This design was run with a modified .lib file in place of the original IHP SG13G2 PDK's. Gate delays, capacitances and power were changed (see the excerpt below), so these are not the results of the original IHP SG13G2. The PDK's .lef, .gds and wire RC files are unchanged.

--- src/rtl/parallel2serial_pkg.sv ---
// ============================================================================
// Module : p2s_defs (package)
// Brief  : State encodings and default word width shared by the serializer
//          and its matching deserializer.
// Rev    : 1.0 - initial release
// ============================================================================
`default_nettype none

package p2s_defs;

    localparam int N_DEFAULT = 8;

    localparam logic [0:0] IDLE  = 1'b0;
    localparam logic [0:0] SHIFT = 1'b1;

endpackage : p2s_defs

`default_nettype wire

--- src/rtl/parallel2serial.sv ---
// ============================================================================
// Module : parallel2serial
// Brief  : Accepts an N-bit word on a load/ready handshake and shifts it out
//          LSB first, one bit per clock, with serial_start on bit 0.
// Rev    : 1.0 - initial release
// ============================================================================
`default_nettype none

module parallel2serial
    import p2s_defs::*;
#(
    parameter int N = N_DEFAULT
) (
    input  logic         clk,
    input  logic         reset,
    input  logic [N-1:0] data_in,
    input  logic         load,
    output logic         ready,
    output logic         serial_start,
    output logic         d,
    output logic         busy,
    output logic         done
);

    localparam int             CW       = $clog2(N) + 1;
    localparam logic [CW-1:0]  C_LAST   = CW'(N - 1);
    localparam logic [CW-1:0]  C_PENULT = CW'(N - 2);

    logic [0:0]    r_state;
    logic [N-1:0]  r_shift;
    logic [CW-1:0] r_cnt;
    logic          r_d;
    logic          r_start;
    logic          r_busy;
    logic          r_done;

    logic          w_last;
    logic          w_ready;
    logic          w_accept;

    // The last-bit cycle also accepts, which gives the zero-gap word stream.
    assign w_last   = (r_state == SHIFT) && (r_cnt == C_LAST);
    assign w_ready  = (r_state == IDLE) || w_last;
    assign w_accept = load && w_ready;

    assign ready        = w_ready && !reset;
    assign serial_start = r_start;
    assign d            = r_d;
    assign busy         = r_busy;
    assign done         = r_done;

    always_ff @(posedge clk) begin
        if (reset) begin
            r_state <= IDLE;
            r_shift <= '0;
            r_cnt   <= '0;
            r_d     <= 1'b0;
            r_start <= 1'b0;
            r_busy  <= 1'b0;
            r_done  <= 1'b0;
        end else if (w_accept) begin
            // Bit 0 goes straight to d; the register holds the bits still to come.
            r_state <= SHIFT;
            r_shift <= {1'b0, data_in[N-1:1]};
            r_cnt   <= '0;
            r_d     <= data_in[0];
            r_start <= 1'b1;
            r_busy  <= 1'b1;
            r_done  <= 1'b0;
        end else if (r_state == SHIFT) begin
            if (w_last) begin
                r_state <= IDLE;
                r_shift <= '0;
                r_cnt   <= '0;
                r_d     <= 1'b0;
                r_start <= 1'b0;
                r_busy  <= 1'b0;
                r_done  <= 1'b0;
            end else begin
                r_shift <= r_shift >> 1;
                r_cnt   <= r_cnt + CW'(1);
                r_d     <= r_shift[0];
                r_start <= 1'b0;
                r_done  <= (r_cnt == C_PENULT);
            end
        end
    end

endmodule : parallel2serial

`default_nettype wire

--- config.mk ---
export PLATFORM = ihp-sg13g2
export DESIGN_NAME = parallel2serial
export DESIGN_NICKNAME = d
export VERILOG_FILES = /design/src/rtl/parallel2serial_pkg.sv /design/src/rtl/parallel2serial.sv
export SDC_FILE = /design/constraint.sdc
export NUM_CORES = 1
export LEC_CHECK = 0
export ABC_AREA = 1
export BUFFER_PORTS_ARGS = -buffer_cell sg13g2_buf_1
export CORE_MARGIN = 17
export CORE_UTILIZATION = 45
export CTS_BUF_LIST = sg13g2_buf_4 sg13g2_buf_8
export DETAILED_ROUTE_END_ITERATION = 7
export LIB_FILES = /design/modified/sg13g2_stdcell_typ_1p20V_25C.lib
export PLACE_DENSITY = 0.64
export SYNTH_ARGS = -nofsm -noshare
export SYNTH_HDL_FRONTEND = slang
export SYNTH_SLANG_ARGS = --single-unit
--- constraint.sdc ---
create_clock -name clk -period 1 [get_ports clk]
set_input_delay 0.3 -clock clk [delete_from_list [all_inputs] [get_ports clk]]
set_output_delay 0.3 -clock clk [all_outputs]
set_load 0.01 [all_outputs]
--- ihp-sg13g2_excerpts/config.mk ---
# From ihp-sg13g2/config.mk (excerpt)
# A value set with ?= is a default, which the design's own settings replace.
export DONT_USE_CELLS += \
sg13g2_lgcp_1 \
sg13g2_sighold \
sg13g2_slgcp_1 \
sg13g2_dfrbp_2
export IO_PLACER_V ?= Metal2
export IO_PLACER_H ?= Metal3
export MIN_ROUTING_LAYER    ?= Metal2
export MAX_ROUTING_LAYER    ?= Metal5
--- ihp-sg13g2_excerpts/tech.lef ---
# From ihp-sg13g2/lef/sg13g2_tech.lef (excerpt)
LAYER Metal1
  TYPE ROUTING ;
  DIRECTION HORIZONTAL ;
  PITCH 0.42 ;
  WIDTH 0.16 ;
END Metal1
LAYER Metal2
  TYPE ROUTING ;
  DIRECTION VERTICAL ;
  PITCH 0.48 ;
  WIDTH 0.20 ;
END Metal2
LAYER Metal3
  TYPE ROUTING ;
  DIRECTION HORIZONTAL ;
  PITCH 0.42 ;
  WIDTH 0.20 ;
END Metal3
LAYER Metal4
  TYPE ROUTING ;
  DIRECTION VERTICAL ;
  PITCH 0.48 ;
  WIDTH 0.20 ;
END Metal4
LAYER Metal5
  TYPE ROUTING ;
  DIRECTION HORIZONTAL ;
  PITCH 0.42 ;
  WIDTH 0.20 ;
END Metal5
# From ihp-sg13g2/lef/sg13g2_stdcell.lef (excerpt)
SITE CoreSite
  CLASS CORE ;
  SIZE 0.48 BY 3.78 ;
END CoreSite
--- ihp-sg13g2_excerpts/setRC.tcl ---
# From ihp-sg13g2/setRC.tcl (excerpt)
# kohm/um and pF/um, for estimates until the routed wires are extracted.
set_layer_rc -layer Metal2 -resistance 2.53519E-03 -capacitance 1.69121E-04
set_layer_rc -layer Metal3 -resistance 1.54329E-03 -capacitance 1.82832E-04
set_layer_rc -layer Metal4 -resistance 6.31424E-04 -capacitance 1.66454E-04
set_layer_rc -layer Metal5 -resistance 6.84051E-04 -capacitance 8.57431E-05
set_wire_rc -signal -resistance 2.07259E-03 -capacitance 1.73072E-04
set_wire_rc -clock -resistance 2.48603E-03 -capacitance 1.44812E-04
--- ihp-sg13g2_excerpts/modified/cells.lib ---
/* modified .lib (not the original values) */
/* An excerpt, not the whole library; the values are the modified ones that the flow read. Cells:
   for some kinds of gate, the type with the most instances after synthesis of the first run. Some
   cells of the worst setup path after synthesis of the first run are included. Delay tables are
   given for some arcs of that path, cut to the rows and columns near its slews and loads. Further
   tables are examples, with their first few index points only. Other cells, attributes and tables
   are omitted. */
/* /design/modified/sg13g2_stdcell_typ_1p20V_25C.lib (modified) */
library (sg13g2_stdcell_typ_1p20V_25C) {
  delay_model : table_lookup;
  capacitive_load_unit (1,pf);
  leakage_power_unit : "1pW";
  time_unit : "1ns";
  voltage_unit : "1V";
  nom_voltage : 1.2;
  power_lut_template (POWER_7x7ds1) {
    variable_1 : input_transition_time;
    variable_2 : total_output_net_capacitance;
  }
  lu_table_template (TIMING_DELAY_7x7ds1) {
    variable_1 : input_net_transition;
    variable_2 : total_output_net_capacitance;
  }
  power_lut_template (passive_POWER_7x1ds1) {
    variable_1 : input_transition_time;
  }
  cell (sg13g2_a21oi_1) {
    area : 9.072;
    cell_leakage_power : 151.11;
    pin (Y) {
      direction : "output";
      function : "!((A1*A2)+B1)";
      max_capacitance : 0.3;
      timing () {
        related_pin : "A1";
        timing_sense : negative_unate;
        timing_type : combinational;
        cell_rise (TIMING_DELAY_7x7ds1) {
          index_1 ("0.0186, 0.0966");
          index_2 ("0.001, 0.0234, 0.039");
          values ( \
            "0.0534776, 0.203721, 0.306359", \
            "0.0828185, 0.240725, 0.343846" \
          );
        }
      }
    }
    pin (A1) {
      direction : "input";
      capacitance : 0.00280295;
    }
    pin (A2) {
      direction : "input";
      capacitance : 0.00283603;
    }
    pin (B1) {
      direction : "input";
      capacitance : 0.00267681;
    }
  }
  cell (sg13g2_buf_2) {
    area : 9.072;
    pin (X) {
      direction : "output";
      function : "A";
      max_capacitance : 0.6;
      timing () {
        related_pin : "A";
        timing_sense : positive_unate;
        timing_type : combinational;
        cell_fall (TIMING_DELAY_7x7ds1) {
          index_1 ("0.0186, 0.0966, 0.174");
          index_2 ("0.001, 0.0468");
          values ( \
            "0.0744782, 0.149533", \
            "0.118741, 0.195382", \
            "0.147842, 0.226807" \
          );
        }
      }
    }
    pin (A) {
      direction : "input";
      capacitance : 0.00222637;
    }
  }
  cell (sg13g2_buf_4) {
    area : 14.5152;
    pin (X) {
      direction : "output";
      function : "A";
      max_capacitance : 1.2;
      timing () {
        related_pin : "A";
        timing_sense : positive_unate;
        timing_type : combinational;
        cell_fall (TIMING_DELAY_7x7ds1) {
          index_1 ("0.0186, 0.0966");
          index_2 ("0.001, 0.0936, 0.156");
          values ( \
            "0.0761824, 0.154508, 0.197712", \
            "0.121811, 0.201367, 0.244762" \
          );
        }
      }
    }
    pin (A) {
      direction : "input";
      capacitance : 0.00314683;
    }
  }
  cell (sg13g2_buf_8) {
    area : 23.5872;
    cell_leakage_power : 491.81;
    pin (X) {
      direction : "output";
      function : "A";
      max_capacitance : 2.4;
    }
    pin (A) {
      direction : "input";
      capacitance : 0.00728091;
    }
  }
  cell (sg13g2_dfrbpq_1) {
    area : 48.9888;
    cell_leakage_power : 668.776;
    pin (Q) {
      direction : "output";
      function : "IQ";
      max_capacitance : 0.3;
      timing () {
        related_pin : "CLK";
        timing_sense : non_unate;
        timing_type : rising_edge;
        cell_rise (TIMING_DELAY_7x7ds1) {
          index_1 ("0.0186, 0.0966");
          index_2 ("0.001, 0.0234");
          values ( \
            "0.115671, 0.163951", \
            "0.143473, 0.192179" \
          );
        }
      }
    }
    pin (CLK) {
      direction : "input";
      capacitance : 0.00252041;
      internal_power () {
        rise_power (passive_POWER_7x1ds1) {
          index_1 ("0.0186, 0.0966, 0.174");
          values ( \
            "0.00751182, 0.00724914, 0.00726709" \
          );
        }
      }
    }
    pin (D) {
      direction : "input";
      capacitance : 0.00129185;
    }
    pin (RESET_B) {
      direction : "input";
      capacitance : 0.00462886;
    }
    ff (IQ,IQN) {
      clear : "RESET_B'";
      clocked_on : "CLK";
      next_state : "D";
    }
  }
  cell (sg13g2_inv_1) {
    area : 5.4432;
    cell_leakage_power : 94.5048;
    pin (Y) {
      direction : "output";
      function : "!(A)";
      max_capacitance : 0.3;
      timing () {
        related_pin : "A";
        timing_sense : negative_unate;
        timing_type : combinational;
        cell_rise (TIMING_DELAY_7x7ds1) {
          index_1 ("0.0186, 0.0966, 0.174");
          index_2 ("0.001, 0.0234");
          values ( \
            "0.0141896, 0.0585789", \
            "0.027485, 0.0878915", \
            "0.0341269, 0.111111" \
          );
        }
      }
      internal_power () {
        related_pin : "A";
        rise_power (POWER_7x7ds1) {
          index_1 ("0.0186, 0.0966, 0.174");
          index_2 ("0.001, 0.0234, 0.039");
          values ( \
            "0.00160947, 0.00206968, 0.00206335", \
            "0.001609, 0.0018135, 0.00189476", \
            "0.00180348, 0.00175446, 0.00180355" \
          );
        }
      }
    }
    pin (A) {
      direction : "input";
      capacitance : 0.00298215;
    }
  }
  cell (sg13g2_nand2_2) {
    area : 10.8864;
    cell_leakage_power : 118.84;
    pin (Y) {
      direction : "output";
      function : "!(A*B)";
      max_capacitance : 0.6;
      timing () {
        related_pin : "A";
        timing_sense : negative_unate;
        timing_type : combinational;
        cell_rise (TIMING_DELAY_7x7ds1) {
          index_1 ("0.0186, 0.0966");
          index_2 ("0.001, 0.0468");
          values ( \
            "0.0200359, 0.0849592", \
            "0.0381925, 0.126765" \
          );
        }
      }
    }
    pin (A) {
      direction : "input";
      capacitance : 0.00581528;
    }
    pin (B) {
      direction : "input";
      capacitance : 0.00594166;
    }
  }
  cell (sg13g2_nor2_1) {
    area : 7.2576;
    cell_leakage_power : 67.9973;
    pin (Y) {
      direction : "output";
      function : "!(A+B)";
      max_capacitance : 0.3;
      timing () {
        related_pin : "A";
        timing_sense : negative_unate;
        timing_type : combinational;
        cell_rise (TIMING_DELAY_7x7ds1) {
          index_1 ("0.0186, 0.0966");
          index_2 ("0.001, 0.0234");
          values ( \
            "0.0310414, 0.127959", \
            "0.0485518, 0.15099" \
          );
        }
      }
      internal_power () {
        related_pin : "B";
        rise_power (POWER_7x7ds1) {
          index_1 ("0.0186, 0.0966, 0.174");
          index_2 ("0.001, 0.0234");
          values ( \
            "0.00203968, 0.00242118", \
            "0.00196351, 0.00218989", \
            "0.00210421, 0.0021697" \
          );
        }
      }
    }
    pin (A) {
      direction : "input";
      capacitance : 0.00328393;
    }
    pin (B) {
      direction : "input";
      capacitance : 0.00315258;
    }
  }
  cell (sg13g2_tiehi) {
    area : 7.2576;
    cell_leakage_power : 62.7114;
    pin (L_HI) {
      direction : "output";
      function : "1";
    }
  }
  cell (sg13g2_xnor2_1) {
    area : 14.5152;
    cell_leakage_power : 264.883;
    pin (Y) {
      direction : "output";
      function : "!(A^B)";
      max_capacitance : 0.3;
      timing () {
        related_pin : "A";
        timing_sense : non_unate;
        timing_type : combinational;
        cell_rise (TIMING_DELAY_7x7ds1) {
          index_1 ("0.0186, 0.0966");
          index_2 ("0.001, 0.0234, 0.039");
          values ( \
            "0.0407971, 0.139811, 0.20726", \
            "0.0614534, 0.163937, 0.231659" \
          );
        }
      }
    }
    pin (A) {
      direction : "input";
      capacitance : 0.00573423;
    }
    pin (B) {
      direction : "input";
      capacitance : 0.00519008;
    }
  }
}
Results with the modified .lib:
---- After elaboration in Yosys (flattened, before gate mapping) ----
Cells that the tools add are included.
operators by class
  $add $sub $neg .......................... 1
  equal/unequal tests ..................... 2
  muxes and demuxes ....................... 16
  bitwise gates (word level) .............. 1
  reduce and logical (&&, ||, !) cells .... 9
operators with widths
  operator               count
  $mux W7                2
  $mux W1                12
  $eq A4 B3 Y1 const B   2
  $mux W6                1
  $add A4 B1 Y4 const B  1
  $mux W4                1
  $reduce_bool A2 Y1     2
  $logic_and A1 B1 Y1    3
  $reduce_and A2 Y1      1
  $reduce_or A2 Y1       1
  $logic_not A1 Y1       1
  $logic_or A1 B1 Y1     1
  $not A1 Y1             1
storage, ports and cells
  flip-flop bits (word level) ............. 16

---- Logic depth before layout (Yosys ltp) ----
Gate-level depths: netlist of the first run.
  word-level depth ........................ 6
  depth in mapped cells ................... 8

---- Worst setup path after synthesis of the first run ----
OpenSTA, ideal clock, no wires.
  path kind ............................... input port to output port
  start point ............................. input reset
  end point ............................... output ready
  arrival time ............................ 597 ps
  slack ................................... 103 ps
  cell stages on the path ................. 3
  buffers on the path ..................... 2
  cell sequence ........................... buf_4 buf_2 nor2_1
on the way
  longest elaborated chain between the ends .. 2
ends and longest elaborated chain
  item                 RTL line               text
  from (decl)          parallel2serial.sv:15  input logic reset,
  $logic_not A1 Y1     parallel2serial.sv:46  assign ready = w_ready && !reset;
  $logic_and A1 B1 Y1  parallel2serial.sv:46
  to (decl)            parallel2serial.sv:18  output logic ready,
Every way passes these cells.

---- Final worst setup path of the first run ----
  start point ............................. register r_cnt[2]
  end point ............................... output ready
on the way
  longest elaborated chain between the ends .. 4
ends and longest elaborated chain
  item                    RTL line               text
  from (decl)             parallel2serial.sv:31  logic [CW-1:0] r_cnt;
  from (signal assigned)  parallel2serial.sv:81  r_cnt <= r_cnt + CW'(1);
  $eq A4 B3 Y1            parallel2serial.sv:42  assign w_last = (r_state == SHIFT) && (r_cnt == C_LAST);
  $logic_and A1 B1 Y1     parallel2serial.sv:42
  $logic_or A1 B1 Y1      parallel2serial.sv:43  assign w_ready = (r_state == IDLE) || w_last;
  $logic_and A1 B1 Y1     parallel2serial.sv:46
Every way passes these cells.

---- Use of the excerpt's cells after synthesis of the first run ----
instances and area
  library cell     count  area of all instances (um2)
  inv_1            30     163.3
  nor2_1           20     145.2
  dfrbpq_1         16     783.8
  a21oi_1          11     99.8
  buf_8            2      47.2
  buf_4            2      29.0
  nand2_2          2      21.8
  xnor2_1          1      14.5
  buf_2            1      9.1
  tiehi            1      7.3
  other types (7)  41     437.3
  total            127    1,758.2

---- Cell delays on the worst setup path before layout of the first run ----
OpenSTA, ideal clock, no wires.
launch
  path kind ............................... input port to output port
  input arrival ........................... 0.3000 ns
arcs
  library cell  arc   edge in and out  input slew (ns)  load (pF)  cell delay (ns)  output arrival (ns)
  buf_4         A->X  fall->fall       0.0000           0.0179     0.0795           0.3795
  buf_2         A->X  fall->fall       0.0342           0.0316     0.1337           0.5132
  nor2_1        A->Y  fall->rise       0.0735           0.0100     0.0839           0.5970
at the end point
  arrival time ............................ 0.5970 ns
  data required time ...................... 0.7000 ns
  slack ................................... 0.1030 ns

Results with the modified .lib:
==> summary.txt, run 1 <==
Floorplan
  • Horizontal die dimension: 96.51 um
  • # rows: 16
  • Die Span Y: 96.51 um
  • IO Pins: 16
  • Total core area: 3745 um2
  • Effective utilization at floorplan: 46.95%
  • Number of tap cells inserted: 0
  • Die area: 9313 um2

Route
  • Remaining design rule violation count: 0
  • Violation count after the first detailed-route iteration: 56
  • DR WL/cell: approximately 17 um
  • Detailed-route via count: 847
  • Overall routed net length: 2.875 mm
  • Routed length on Metal3: 1.201 mm
  • Remaining antenna violation count after routing: 0
  • Count of TritonRoute iterations in the first routing pass: 4
  • Routed Metal4 length: 98 um
  • Post-DR vias/cell: roughly 5
  • Wire length the detailed router placed on Metal2: between 1.5 and 2 mm

Place
  • HPWL reported at the end of detailed placement: 2.074 mm
  • Final Wtd Congestion: 0.4601
  • Pre-CTS setup slack: around 0.14 ns
  • Number of port buffers: 15
  • Inst Count DP: approximately 160
  • Area of placed instances: between 1500 and 2000 um2

Power and ir drop
  • Share of total power in combinational logic: between 10% and 20%
  • Switching part of the total: between 20% and 30%
  • Internal power: 0.0008522 W
  • Worst supply voltage drop on vdd: 2245 uV
  • Total design power: roughly 0.0011 W
  • Net switching power of the design: 0.0002278 W
  • Share of total power in sequential cells: 58.1%
  • Cell Pwr Density: between 500 and 600 nW/um2
  • Static leakage: about 110 nW
  • Clock group share of total power: 27.5%

Clock tree
  • Number of buffers inserted during clock tree synthesis: 5
  • Number of H-tree levels: 2
  • Clk Tree Root Cell: buf_4
  • TritonCTS clock tree: built
  • CTS hold repair buffers: 0
  • Worst-case clock buffer depth: 2
  • Clock sink total: 16
  • Later-pin clock latency in the skew report: 0.22 ns
  • Clock-pin transition on the worst setup and hold timing paths: 0.04 ns

Worst setup path
  • Number of cells on the worst reg-to-reg path: 9
  • Highest net fanout along the worst path: 4
  • Endpoint of the worst-slack reg-to-reg timing path: r_cnt[2]
  • Worst setup path category: flop to output pin
  • Critical path launch point type: flop
  • Reg2Reg Setup Slack: 0.04 ns
  • Category of the worst setup path capture point: output pin
  • Data arrival time of the critical path: about 0.67 ns
  • Critical path data required time: 0.70 ns
  • Reg-to-Reg Start: r_cnt[0]

Timing
  • Worst Slack Setup Final: 0.03351 ns
  • Total setup violations reported at the end of the flow: 0
  • Final period utilization: a little over nine tenths
  • Number of max-fanout violations in the final report: 0
  • Final Hold Fails: 0
  • Final Max Tran Viols: 0
  • Achievable frequency: 1035 MHz
  • Clock Skews: 0.003930 ns
  • Post-layout minimum cycle time: 0.9665 ns
  • RSZ-0062 raised after global routing: true
  • Slew at the pin closest to its max-slew limit: 0.2048 ns
  • Rel. slew slack: around nine tenths

Cells and area
  • Final design instance area without fill: between 2000 and 2500 um2
  • Count of nets after finishing: 187
  • Final instance count without filler cells: 174
  • Layout-stage area growth over the synthesis result: 20.43%
  • Total inserted antenna cells: 0
  • Share of the core filled with cells in the final layout: 56.54%
  • Fraction of layout cells with a size suffix above 1: around 16%

Synth
  • Netlist area before placement: 1758 um2
  • Mapped Avg Cell Area: 13.84 um2
  • Yosys warning total: 1
  • Synth cell types: 17
  • Mapped Cells: about 130
  • Register bit total from synthesis: 16
  • Portion of the post-synthesis area used by sequential elements: 44.58%

GRT
  • Global route total overflow: 0
  • Number of global-route vias before repair: 839
  • GR Util All Layers: 4.564%
  • Antenna violations before repair: 0
  • Wire length of the first global-routing pass: 4.536 mm
  • Maximum number of pins on one net before global-route repair: 9

Flow run
  • Max-cap violations: 0

Min path
  • Hold endpoint: r_cnt[3]
  • Min-delay worst type: flop to flop
  • Hold depth: 2
  • Startpoint of the lowest-slack hold path: r_cnt[3]

Outcome
  • Status: finished, final reports clean
[cells in the final DEF (no fill, tap or decap), drive strengths merged]
cell	count
nor3	17
nor2b	16
nor2	23
inv	31
nand2	3
nor4	3
a21oi	11
buf	37
tiehi	16
dfrbpq	16
xnor2	1
[cells by family after synthesis]
group | count (synthesis) | synth area share [%]
flip-flops | 16 | 44.58
XOR/XNOR | 1 | 0.8256
AO/OA/AOI/OAI | 11 | 5.676
buffers and inverters | 36 | 14.55
AND/OR/NAND/NOR | 62 | 33.95
other | 1 | 0.4128
[final cells by class]
type | count | area, um2
Multi-Input combinational cell | 74 | 714.9
Timing Repair Buffer | 32 | 248.6
Inverter | 31 | 174.2
Tie cell | 16 | 116.1
Fill cell | 224 | 1628
Sequential cell | 16 | 791.1
Clock buffer | 5 | 72.58
[cell usage after synthesis]
| cell type | n | share of area (%) |
|---|---|---|
| nand2_1 | 1 | 0.41 |
| inv_1 | 30 | 9.3 |
| nor3_2 | 8 | 7.4 |
| nor2_1 | 20 | 8.3 |
| nor4_1 | 3 | 1.9 |
| buf_8 | 2 | 2.7 |
| nor3_1 | 9 | 4.6 |
| nand2_2 | 2 | 1.2 |
| xnor2_1 | 1 | 0.83 |
| dfrbpq_1 | 16 | 45 |
| buf_4 | 2 | 1.7 |
| tiehi | 1 | 0.41 |
| inv_2 | 1 | 0.41 |
| a21oi_1 | 11 | 5.7 |
| buf_2 | 1 | 0.52 |
| nor2b_1 | 16 | 8.3 |
| nor2_2 | 3 | 1.9 |
[how the worst max path moves through the flow]
stage,startpoint,endpoint
finish,r_cnt[2],ready
global placement,reset,ready
global route,r_cnt[0],r_cnt[2]
detailed placement,reset,ready
CTS,r_cnt[0],ready
floorplan,reset,ready
[what timing repair did]
item | in CTS | in global routing
pin swaps | 0 | 3
gates resized for setup | 4 | 5
endpoints found under the setup margin | 1 | 1
setup buffers | 0 | 10
[sequential cells by signal (all words and copies together) (netlist names)]
| name | flops |
|---|---|
| serial_start | 1 |
| d | 1 |
| r_shift | 7 |
| done | 1 |
| r_cnt | 4 |
| busy | 1 |
| r_state | 1 |
[power groups by stage]
stage                     registers (W)  clock network [W]  logic, W
final                          0.000628           0.000297  0.000155
after global routing           0.000629           0.000346  0.000179
after CTS                      0.000628           0.000310  0.000144
after detailed placement       0.000634                  0  0.000142
after global placement         0.000633                  0  0.000142
after floorplan                0.000631                  0  0.000119
[worst max-delay path, stage by stage, from the launching register on]
cell      delay [ns]
dfrbpq_2        0.15
nand2_2         0.06
nor2_2          0.05
nor2_2          0.04
nor2_2          0.05
buf_8           0.09
[per-layer routing]
| metal | vias up | part of all wire [%] | global-route usage (%) |
|---|---|---|---|
| Metal1 | 478 | - | - |
| Metal3 | 18 | 42 | 7.450 |
| Metal4 | 0 | 3.4 | 0 |
| Metal5 | - | 0 | 0 |
| Metal2 | 351 | 55 | 11.31 |
[metrics by stage]
step	TNS, ns	hold slack, ns
4_1_cts	0	0.2144
5_1_grt	-0.1230	0.2089
6_report	0	0.2046
2_1_floorplan	0	0.1949
3_3_place_gp	0	0.2046
3_5_place_dp	0	0.2036
No activity file was read; power rests on OpenSTA's default activity.
==> inputs of run 2 (changes only) <==
Settings changed: CORE_MARGIN 17 to unset, RECOVER_POWER set to 25.
Results with the modified .lib:
==> run 2 against run 1 <==
Compared with the run above: non-clock buffer count decreased by 1; setup slack improved by 0.0014 ns; maximum frequency increased by 0.15%; die area increased by 2.1%; largest cell class unchanged; final cell count decreased by 0.57%.
==> summary.txt, run 2 (synthesis results as in run 1) <==
Outcome
  • Status: finished, final reports clean

Worst setup path
  • Data arrival time of the critical path: 0.67 ns (about the same)
  • Category of the worst setup path capture point: output pin
  • Cell with the biggest individual delay on the critical path: dfrbpq_2
  • Worst setup path category: flop to output pin
  • List of cells traversed by the critical path: nand2_2 -> nor2_2 -> nor2_2 -> nor2_2 -> buf_8
  • Gate family responsible for the most delay along the worst path: simple AND/OR/NAND/NOR gates
  • Count of buffering cells on the critical path with inverters included: 1 (unchanged)
  • Most used cell, CP: nor2_2
  • Critical path launch point type: flop
  • Delay of the slowest cell on the worst path: 0.15 ns (about the same)
  • Critical path data required time: 0.70 ns (about the same)
  • Highest net fanout along the worst path: 3 (-1)

Cells and area
  • Most common cell after layout, fill and taps aside: buf_1
  • Fraction of layout cells with a size suffix above 1: 16.18% (+0.67 points)
  • Total inserted antenna cells: 0 (unchanged)
  • Final instance count without filler cells: 173 (-0.57%)
  • Top library cells by usage in the layout, fill and taps aside: 30 x buf_1, 28 x inv_1, 19 x nor2_1, 16 x nor2b_1, 16 x tiehi
  • Fill count: 226 (+0.89%)
  • Share of the core filled with cells in the final layout: 56.54% (unchanged)
  • Final design instance area without fill: 2117 um2 (unchanged)
  • Layout-stage area growth over the synthesis result: 20.43% (unchanged)
  • Top reg by flops: r_shift
  • Count of nets after finishing: 186 (-0.53%)
  • Largest registers in the final layout: r_shift: 7 flops, r_cnt: 4 flops
  • Number of flip-flops under the largest register name: 7 (unchanged)

Timing
  • Final Max Tran Viols: 0 (unchanged)
  • Rel. slew slack: 92.08% (+0.25 points)
  • Achievable frequency: 1036 MHz (+0.15%)
  • Final Hold Fails: 0 (unchanged)
  • RSZ-0062 raised after global routing: true
  • Clock Skews: 0.008435 ns (+0.004504 ns)
  • Total setup violations reported at the end of the flow: 0 (unchanged)
  • Post-layout minimum cycle time: 0.9651 ns (-0.001436 ns)
  • Number of max-fanout violations in the final report: 0 (unchanged)
  • Slew at the pin closest to its max-slew limit: 0.1986 ns (-0.006175 ns)
  • Final period utilization: 96.51% (-0.14 points)
  • Worst Slack Setup Final: 0.03495 ns (+0.001436 ns)

Floorplan
  • Number of tap cells inserted: 0 (unchanged)
  • Total core area: 3745 um2 (unchanged)
  • # rows: 16 (unchanged)
  • IO Pins: 16 (unchanged)
  • Effective utilization at floorplan: 46.95% (unchanged)
  • Die Span Y: 97.51 um (+1.0%)
  • Die area: 9507 um2 (+2.1%)
  • Horizontal die dimension: 97.51 um (+1.0%)

GRT
  • Global route total overflow: 0 (unchanged)
  • GR Util All Layers: 4.619% (+0.055 points)
  • Antenna violations before repair: 0 (unchanged)
  • Number of global-route vias before repair: 824 (-1.8%)
  • Wire length of the first global-routing pass: 4.622 mm (+1.9%)
  • Maximum number of pins on one net before global-route repair: 9 (unchanged)

Clock tree
  • Clock sink total: 16 (unchanged)
  • CTS hold repair buffers: 0 (unchanged)
  • Later-pin clock latency in the skew report: 0.23 ns (about the same)
  • Clk Tree Root Cell: buf_4
  • Number of buffers inserted during clock tree synthesis: 5 (unchanged)
  • TritonCTS clock tree: built
  • Clock-pin transition on the worst setup and hold timing paths: 0.04 ns (about the same)
  • Number of H-tree levels: 2 (unchanged)
  • Worst-case clock buffer depth: 2 (unchanged)

Power and ir drop
  • Worst supply voltage drop on vdd: 3775 uV (+68%)
  • Net switching power of the design: 0.0002394 W (+5.1%)
  • Static leakage: 114.2 nW (about the same)
  • Share of total power in sequential cells: 57.5% (-0.6 points)
  • Switching part of the total: 21.96% (+0.87 points)
  • Share of total power in combinational logic: 13.9% (-0.4 points)
  • Internal power: 0.0008504 W (-0.20%)
  • Cell Pwr Density: 514.8 nW/um2 (+0.91%)
  • Clock group share of total power: 28.5% (+1.0 points)

Place
  • HPWL reported at the end of detailed placement: 2.037 mm (-1.8%)
  • Final Wtd Congestion: 0.4587 (-0.30%)
  • Pre-CTS setup slack: 0.1169 ns (-0.02098 ns)
  • Inst Count DP: 159 (unchanged)
  • Number of port buffers: 15 (unchanged)
  • Area of placed instances: 1941 um2 (unchanged)

Route
  • DR WL/cell: 16.03 um (-3.0%)
  • Overall routed net length: 2.774 mm (-3.5%)
  • Violation count after the first detailed-route iteration: 51 (-8.9%)
  • Detailed-route via count: 841 (-0.71%)
  • Post-DR vias/cell: 4.861 (-0.13%)
  • Count of TritonRoute iterations in the first routing pass: 4 (unchanged)
  • Remaining antenna violation count after routing: 0 (unchanged)
  • Remaining design rule violation count: 0 (unchanged)

Min path
  • Min-delay worst type: flop to flop

Flow run
  • Max-cap violations: 0 (unchanged)
run 2: per-stage QoR:
stage	hold slack (ns)	power (W)	TNS [ns]
after floorplan	0.1949	0.0007506	0
after global placement	0.2043	0.0007745	0
after detailed placement	0.2074	0.0007763	0
after CTS	0.2158	0.001100	0
after global routing	0.2172	0.001168	-0.05586
final	0.2010	0.001090	0
run 2: layout make-up:
type	count	area [um2]	area share [%]
timing repair buffer	31	241.3	11.40
sequential	16	791.1	37.36
tie	16	116.1	5.484
inverter	31	174.2	8.226
multi-input combinational	74	722.1	34.10
clock buffer	5	72.58	3.428
run 2: path summary, 6_finish.rpt:
path | from | to | slack, ns | depth (start not counted)
setup / recovery | r_cnt[2] | ready | 0.03 | 5
hold / removal | r_cnt[3] | r_cnt[3] | 0.20 | 2
setup reg to reg | r_cnt[2] | done | 0.03 | 10
hold reg to reg | r_cnt[3] | r_cnt[3] | 0.20 | 2
run 2: worst reg2reg max path, delay by kind of cell (launching register included):
| family | cells | stage delay (ns) |
|---|---|---|
| buf+inv | 6 | 0.49 |
| flops | 1 | 0.15 |
| simple gates | 3 | 0.15 |
| compound gates | 1 | 0.08 |
run 2: metal layers:
metal	GRT usage (%)	vias to the layer above	share of wire [%]	wire length, um
Metal1	-	475	-	-
Metal2	11.70	352	53	1463
Metal3	7.341	14	44	1208
Metal4	0	0	3.7	102
Metal5	0	-	0	0
run 2: power groups by stage:
stage | registers, W | clock network (W) | logic (W)
global route | 0.000629 | 0.000364 | 0.000175
floorplan | 0.000631 | 0 | 0.000119
global placement | 0.000633 | 0 | 0.000142
finish | 0.000627 | 0.000311 | 0.000152
CTS | 0.000627 | 0.000327 | 0.000146
detailed placement | 0.000634 | 0 | 0.000143
run 2: timing repair:
item / in CTS / in global routing
pin swaps: 1 / 3
resized for setup: 5 / 5
endpoints found under the setup margin: 1 / 1
setup buffers: 2 / 7
==> inputs of run 3 (changes only) <==
Settings changed: CORE_UTILIZATION 45 to 30, CTS_BUF_LIST sg13g2_buf_4 sg13g2_buf_8 to unset, GPL_ROUTABILITY_DRIVEN set to 0, PLACE_DENSITY 0.64 to 0.45.
Results with the modified .lib:
==> run 3 against run 2 <==
Compared with the run above: global-route usage down 0.76 points; clock power up 4%; register-to-register slack improved by 0.11 ns; via count decreased by 4.2%; count of clock-buffer cells in the layout unchanged; critical path type unchanged; largest cell class unchanged.
==> summary.txt, run 3 (synthesis results as in run 1) <==
Outcome
  • Status: finished, final reports clean

Power and ir drop
  • Clock group share of total power: 29.3% (+0.8 points)
  • Static leakage: 227.4 nW (+99%)
  • Switching part of the total: 22.76% (+0.80 points)
  • Net switching power of the design: 0.0002510 W (+4.8%)
  • Share of total power in sequential cells: 56.8% (-0.7 points)
  • Cell Pwr Density: 530.8 nW/um2 (+3.1%)
  • Share of total power in combinational logic: 13.9% (about the same)
  • Worst supply voltage drop on vdd: 1299 uV (-66%)
  • Internal power: 0.0008516 W (+0.13%)

Worst setup path
  • Category of the worst setup path capture point: output pin
  • Gate family responsible for the most delay along the worst path: simple AND/OR/NAND/NOR gates
  • Most used cell, CP: nor2_2
  • Highest net fanout along the worst path: 3 (unchanged)
  • Data arrival time of the critical path: 0.65 ns (-0.02 ns)
  • Worst setup path category: flop to output pin
  • Delay of the slowest cell on the worst path: 0.15 ns (about the same)
  • Critical path data required time: 0.70 ns (about the same)
  • Count of buffering cells on the critical path with inverters included: 1 (unchanged)
  • Critical path launch point type: flop
  • Cell with the biggest individual delay on the critical path: dfrbpq_2
  • List of cells traversed by the critical path: nand2_2 -> nor2_2 -> nor2_2 -> nor2_2 -> buf_8

Place
  • Pre-CTS setup slack: 0.1262 ns (+0.009376 ns)
  • Area of placed instances: 1938 um2 (-0.19%)
  • Number of port buffers: 15 (unchanged)
  • HPWL reported at the end of detailed placement: 2.149 mm (+5.5%)

Timing
  • Total setup violations reported at the end of the flow: 0 (unchanged)
  • Achievable frequency: 1048 MHz (+1.1%)
  • RSZ-0062 raised after global routing: true
  • Clock Skews: 0.002488 ns (-0.005947 ns)
  • Worst Slack Setup Final: 0.04538 ns (+0.01043 ns)
  • Final period utilization: 95.46% (-1.0 points)
  • Post-layout minimum cycle time: 0.9546 ns (-0.01043 ns)
  • Final Hold Fails: 0 (unchanged)
  • Final Max Tran Viols: 0 (unchanged)
  • Number of max-fanout violations in the final report: 0 (unchanged)
  • Slew at the pin closest to its max-slew limit: 0.2196 ns (+0.02097 ns)
  • Rel. slew slack: 91.24% (-0.84 points)
  • Total negative setup slack: 0 ns (unchanged)

Floorplan
  • IO Pins: 16 (unchanged)
  • Total core area: 5447 um2 (+45%)
  • Horizontal die dimension: 111.6 um (+14%)
  • Number of tap cells inserted: 0 (unchanged)
  • Effective utilization at floorplan: 32.28% (-15 points)
  • Die area: 12,440 um2 (+31%)
  • Die Span Y: 111.6 um (+14%)
  • # rows: 19 (+3)

GRT
  • Global route total overflow: 0 (unchanged)
  • Number of global-route vias before repair: 830 (+0.73%)
  • GR Util All Layers: 3.862% (-0.76 points)
  • Antenna violations before repair: 0 (unchanged)
  • Maximum number of pins on one net before global-route repair: 9 (unchanged)
  • Wire length of the first global-routing pass: 5.032 mm (+8.9%)

Clock tree
  • Clk Tree Root Cell: buf_4
  • Later-pin clock latency in the skew report: 0.23 ns (about the same)
  • Clock-pin transition on the worst setup and hold timing paths: 0.05 ns (about the same)
  • Number of buffers inserted during clock tree synthesis: 5 (unchanged)
  • CTS hold repair buffers: 0 (unchanged)
  • Clock sink total: 16 (unchanged)
  • TritonCTS clock tree: built
  • Worst-case clock buffer depth: 2 (unchanged)
  • Number of H-tree levels: 2 (unchanged)

Cells and area
  • Final design instance area without fill: 2077 um2 (-1.9%)
  • Most common cell after layout, fill and taps aside: inv_1
  • Fraction of layout cells with a size suffix above 1: 17.26% (+1.1 points)
  • Top reg by flops: r_shift
  • Total inserted antenna cells: 0 (unchanged)
  • Top library cells by usage in the layout, fill and taps aside: 28 x inv_1, 23 x buf_1, 19 x nor2_1, 16 x nor2b_1, 16 x tiehi
  • Layout-stage area growth over the synthesis result: 18.16%
  • Number of flip-flops under the largest register name: 7 (unchanged)
  • Count of nets after finishing: 181 (-2.7%)
  • Largest registers in the final layout: r_shift: 7 flops, r_cnt: 4 flops

Route
  • Remaining antenna violation count after routing: 0 (unchanged)
  • Remaining design rule violation count: 0 (unchanged)
  • Count of TritonRoute iterations in the first routing pass: 3 (-1)
  • Violation count after the first detailed-route iteration: 36 (-29%)
  • Post-DR vias/cell: 4.798 (-1.3%)
  • Overall routed net length: 2.968 mm (+7.0%)
  • Detailed-route via count: 806 (-4.2%)
  • DR WL/cell: 17.67 um (+10%)

Min path
  • Min-delay worst type: flop to flop

Flow run
  • Max-cap violations: 0 (unchanged)
## run 3: power by group through the flow
stage	logic [W]	registers [W]	clock network, W
after global routing	0.000177	0.000630	0.000368
after floorplan	0.000119	0.000631	0
final	0.000153	0.000627	0.000323
after global placement	0.000145	0.000633	0
after detailed placement	0.000145	0.000634	0
after CTS	0.000147	0.000627	0.000342
## run 3: worst reg2reg max path, stage delays in order, from the launching register on
cell,delay (ns)
dfrbpq_2,0.17
inv_2,0.05
nor2_2,0.06
buf_1,0.16
buf_2,0.23
inv_1,0.04
a21oi_1,0.06
## run 3: area by class of cell
class                   count  area [um2]
tie cells                  16       116.1
inverters                  31       174.2
fillers                   385        3369
repair buffers             26       208.7
multi-input cells          74       714.9
flip-flops and latches     16       791.1
clock buffers               5       72.58
## run 3: routing by layer
metal	track usage, %	wire, um	vias to the layer above
Metal5	0	0	-
Metal4	0	7	0
Metal3	6.636	1427	2
Metal2	9.091	1533	341
Metal1	-	-	463
## run 3: per-stage QoR
stage / hold slack, ns / total power (W) / instances / utilization, %
finish: 0.2017 / 0.001103 / 168 / 38.14
global placement: 0.2065 / 0.0007779 / 158 / 35.58
floorplan: 0.1949 / 0.0007506 / 142 / -
detailed placement: 0.2027 / 0.0007790 / 158 / 35.58
global route: 0.2096 / 0.001175 / 168 / 38.14
CTS: 0.2143 / 0.001116 / 165 / 37.31
## run 3: worst paths after layout
check	from	endpoint	slack, ns	depth (start not counted)
setup / recovery	r_cnt[1]	ready	0.05	5
hold / removal	r_cnt[3]	r_cnt[3]	0.20	2
setup reg to reg	r_state	r_state	0.14	6
hold reg to reg	r_cnt[3]	r_cnt[3]	0.20	2
## run 3: what timing repair did
action / in CTS / in global routing
gates cloned: 0 / 0
endpoints found under the setup margin: 1 / 1
setup buffers: 2 / 3
gates resized for setup: 4 / 5
pin swaps: 1 / 2
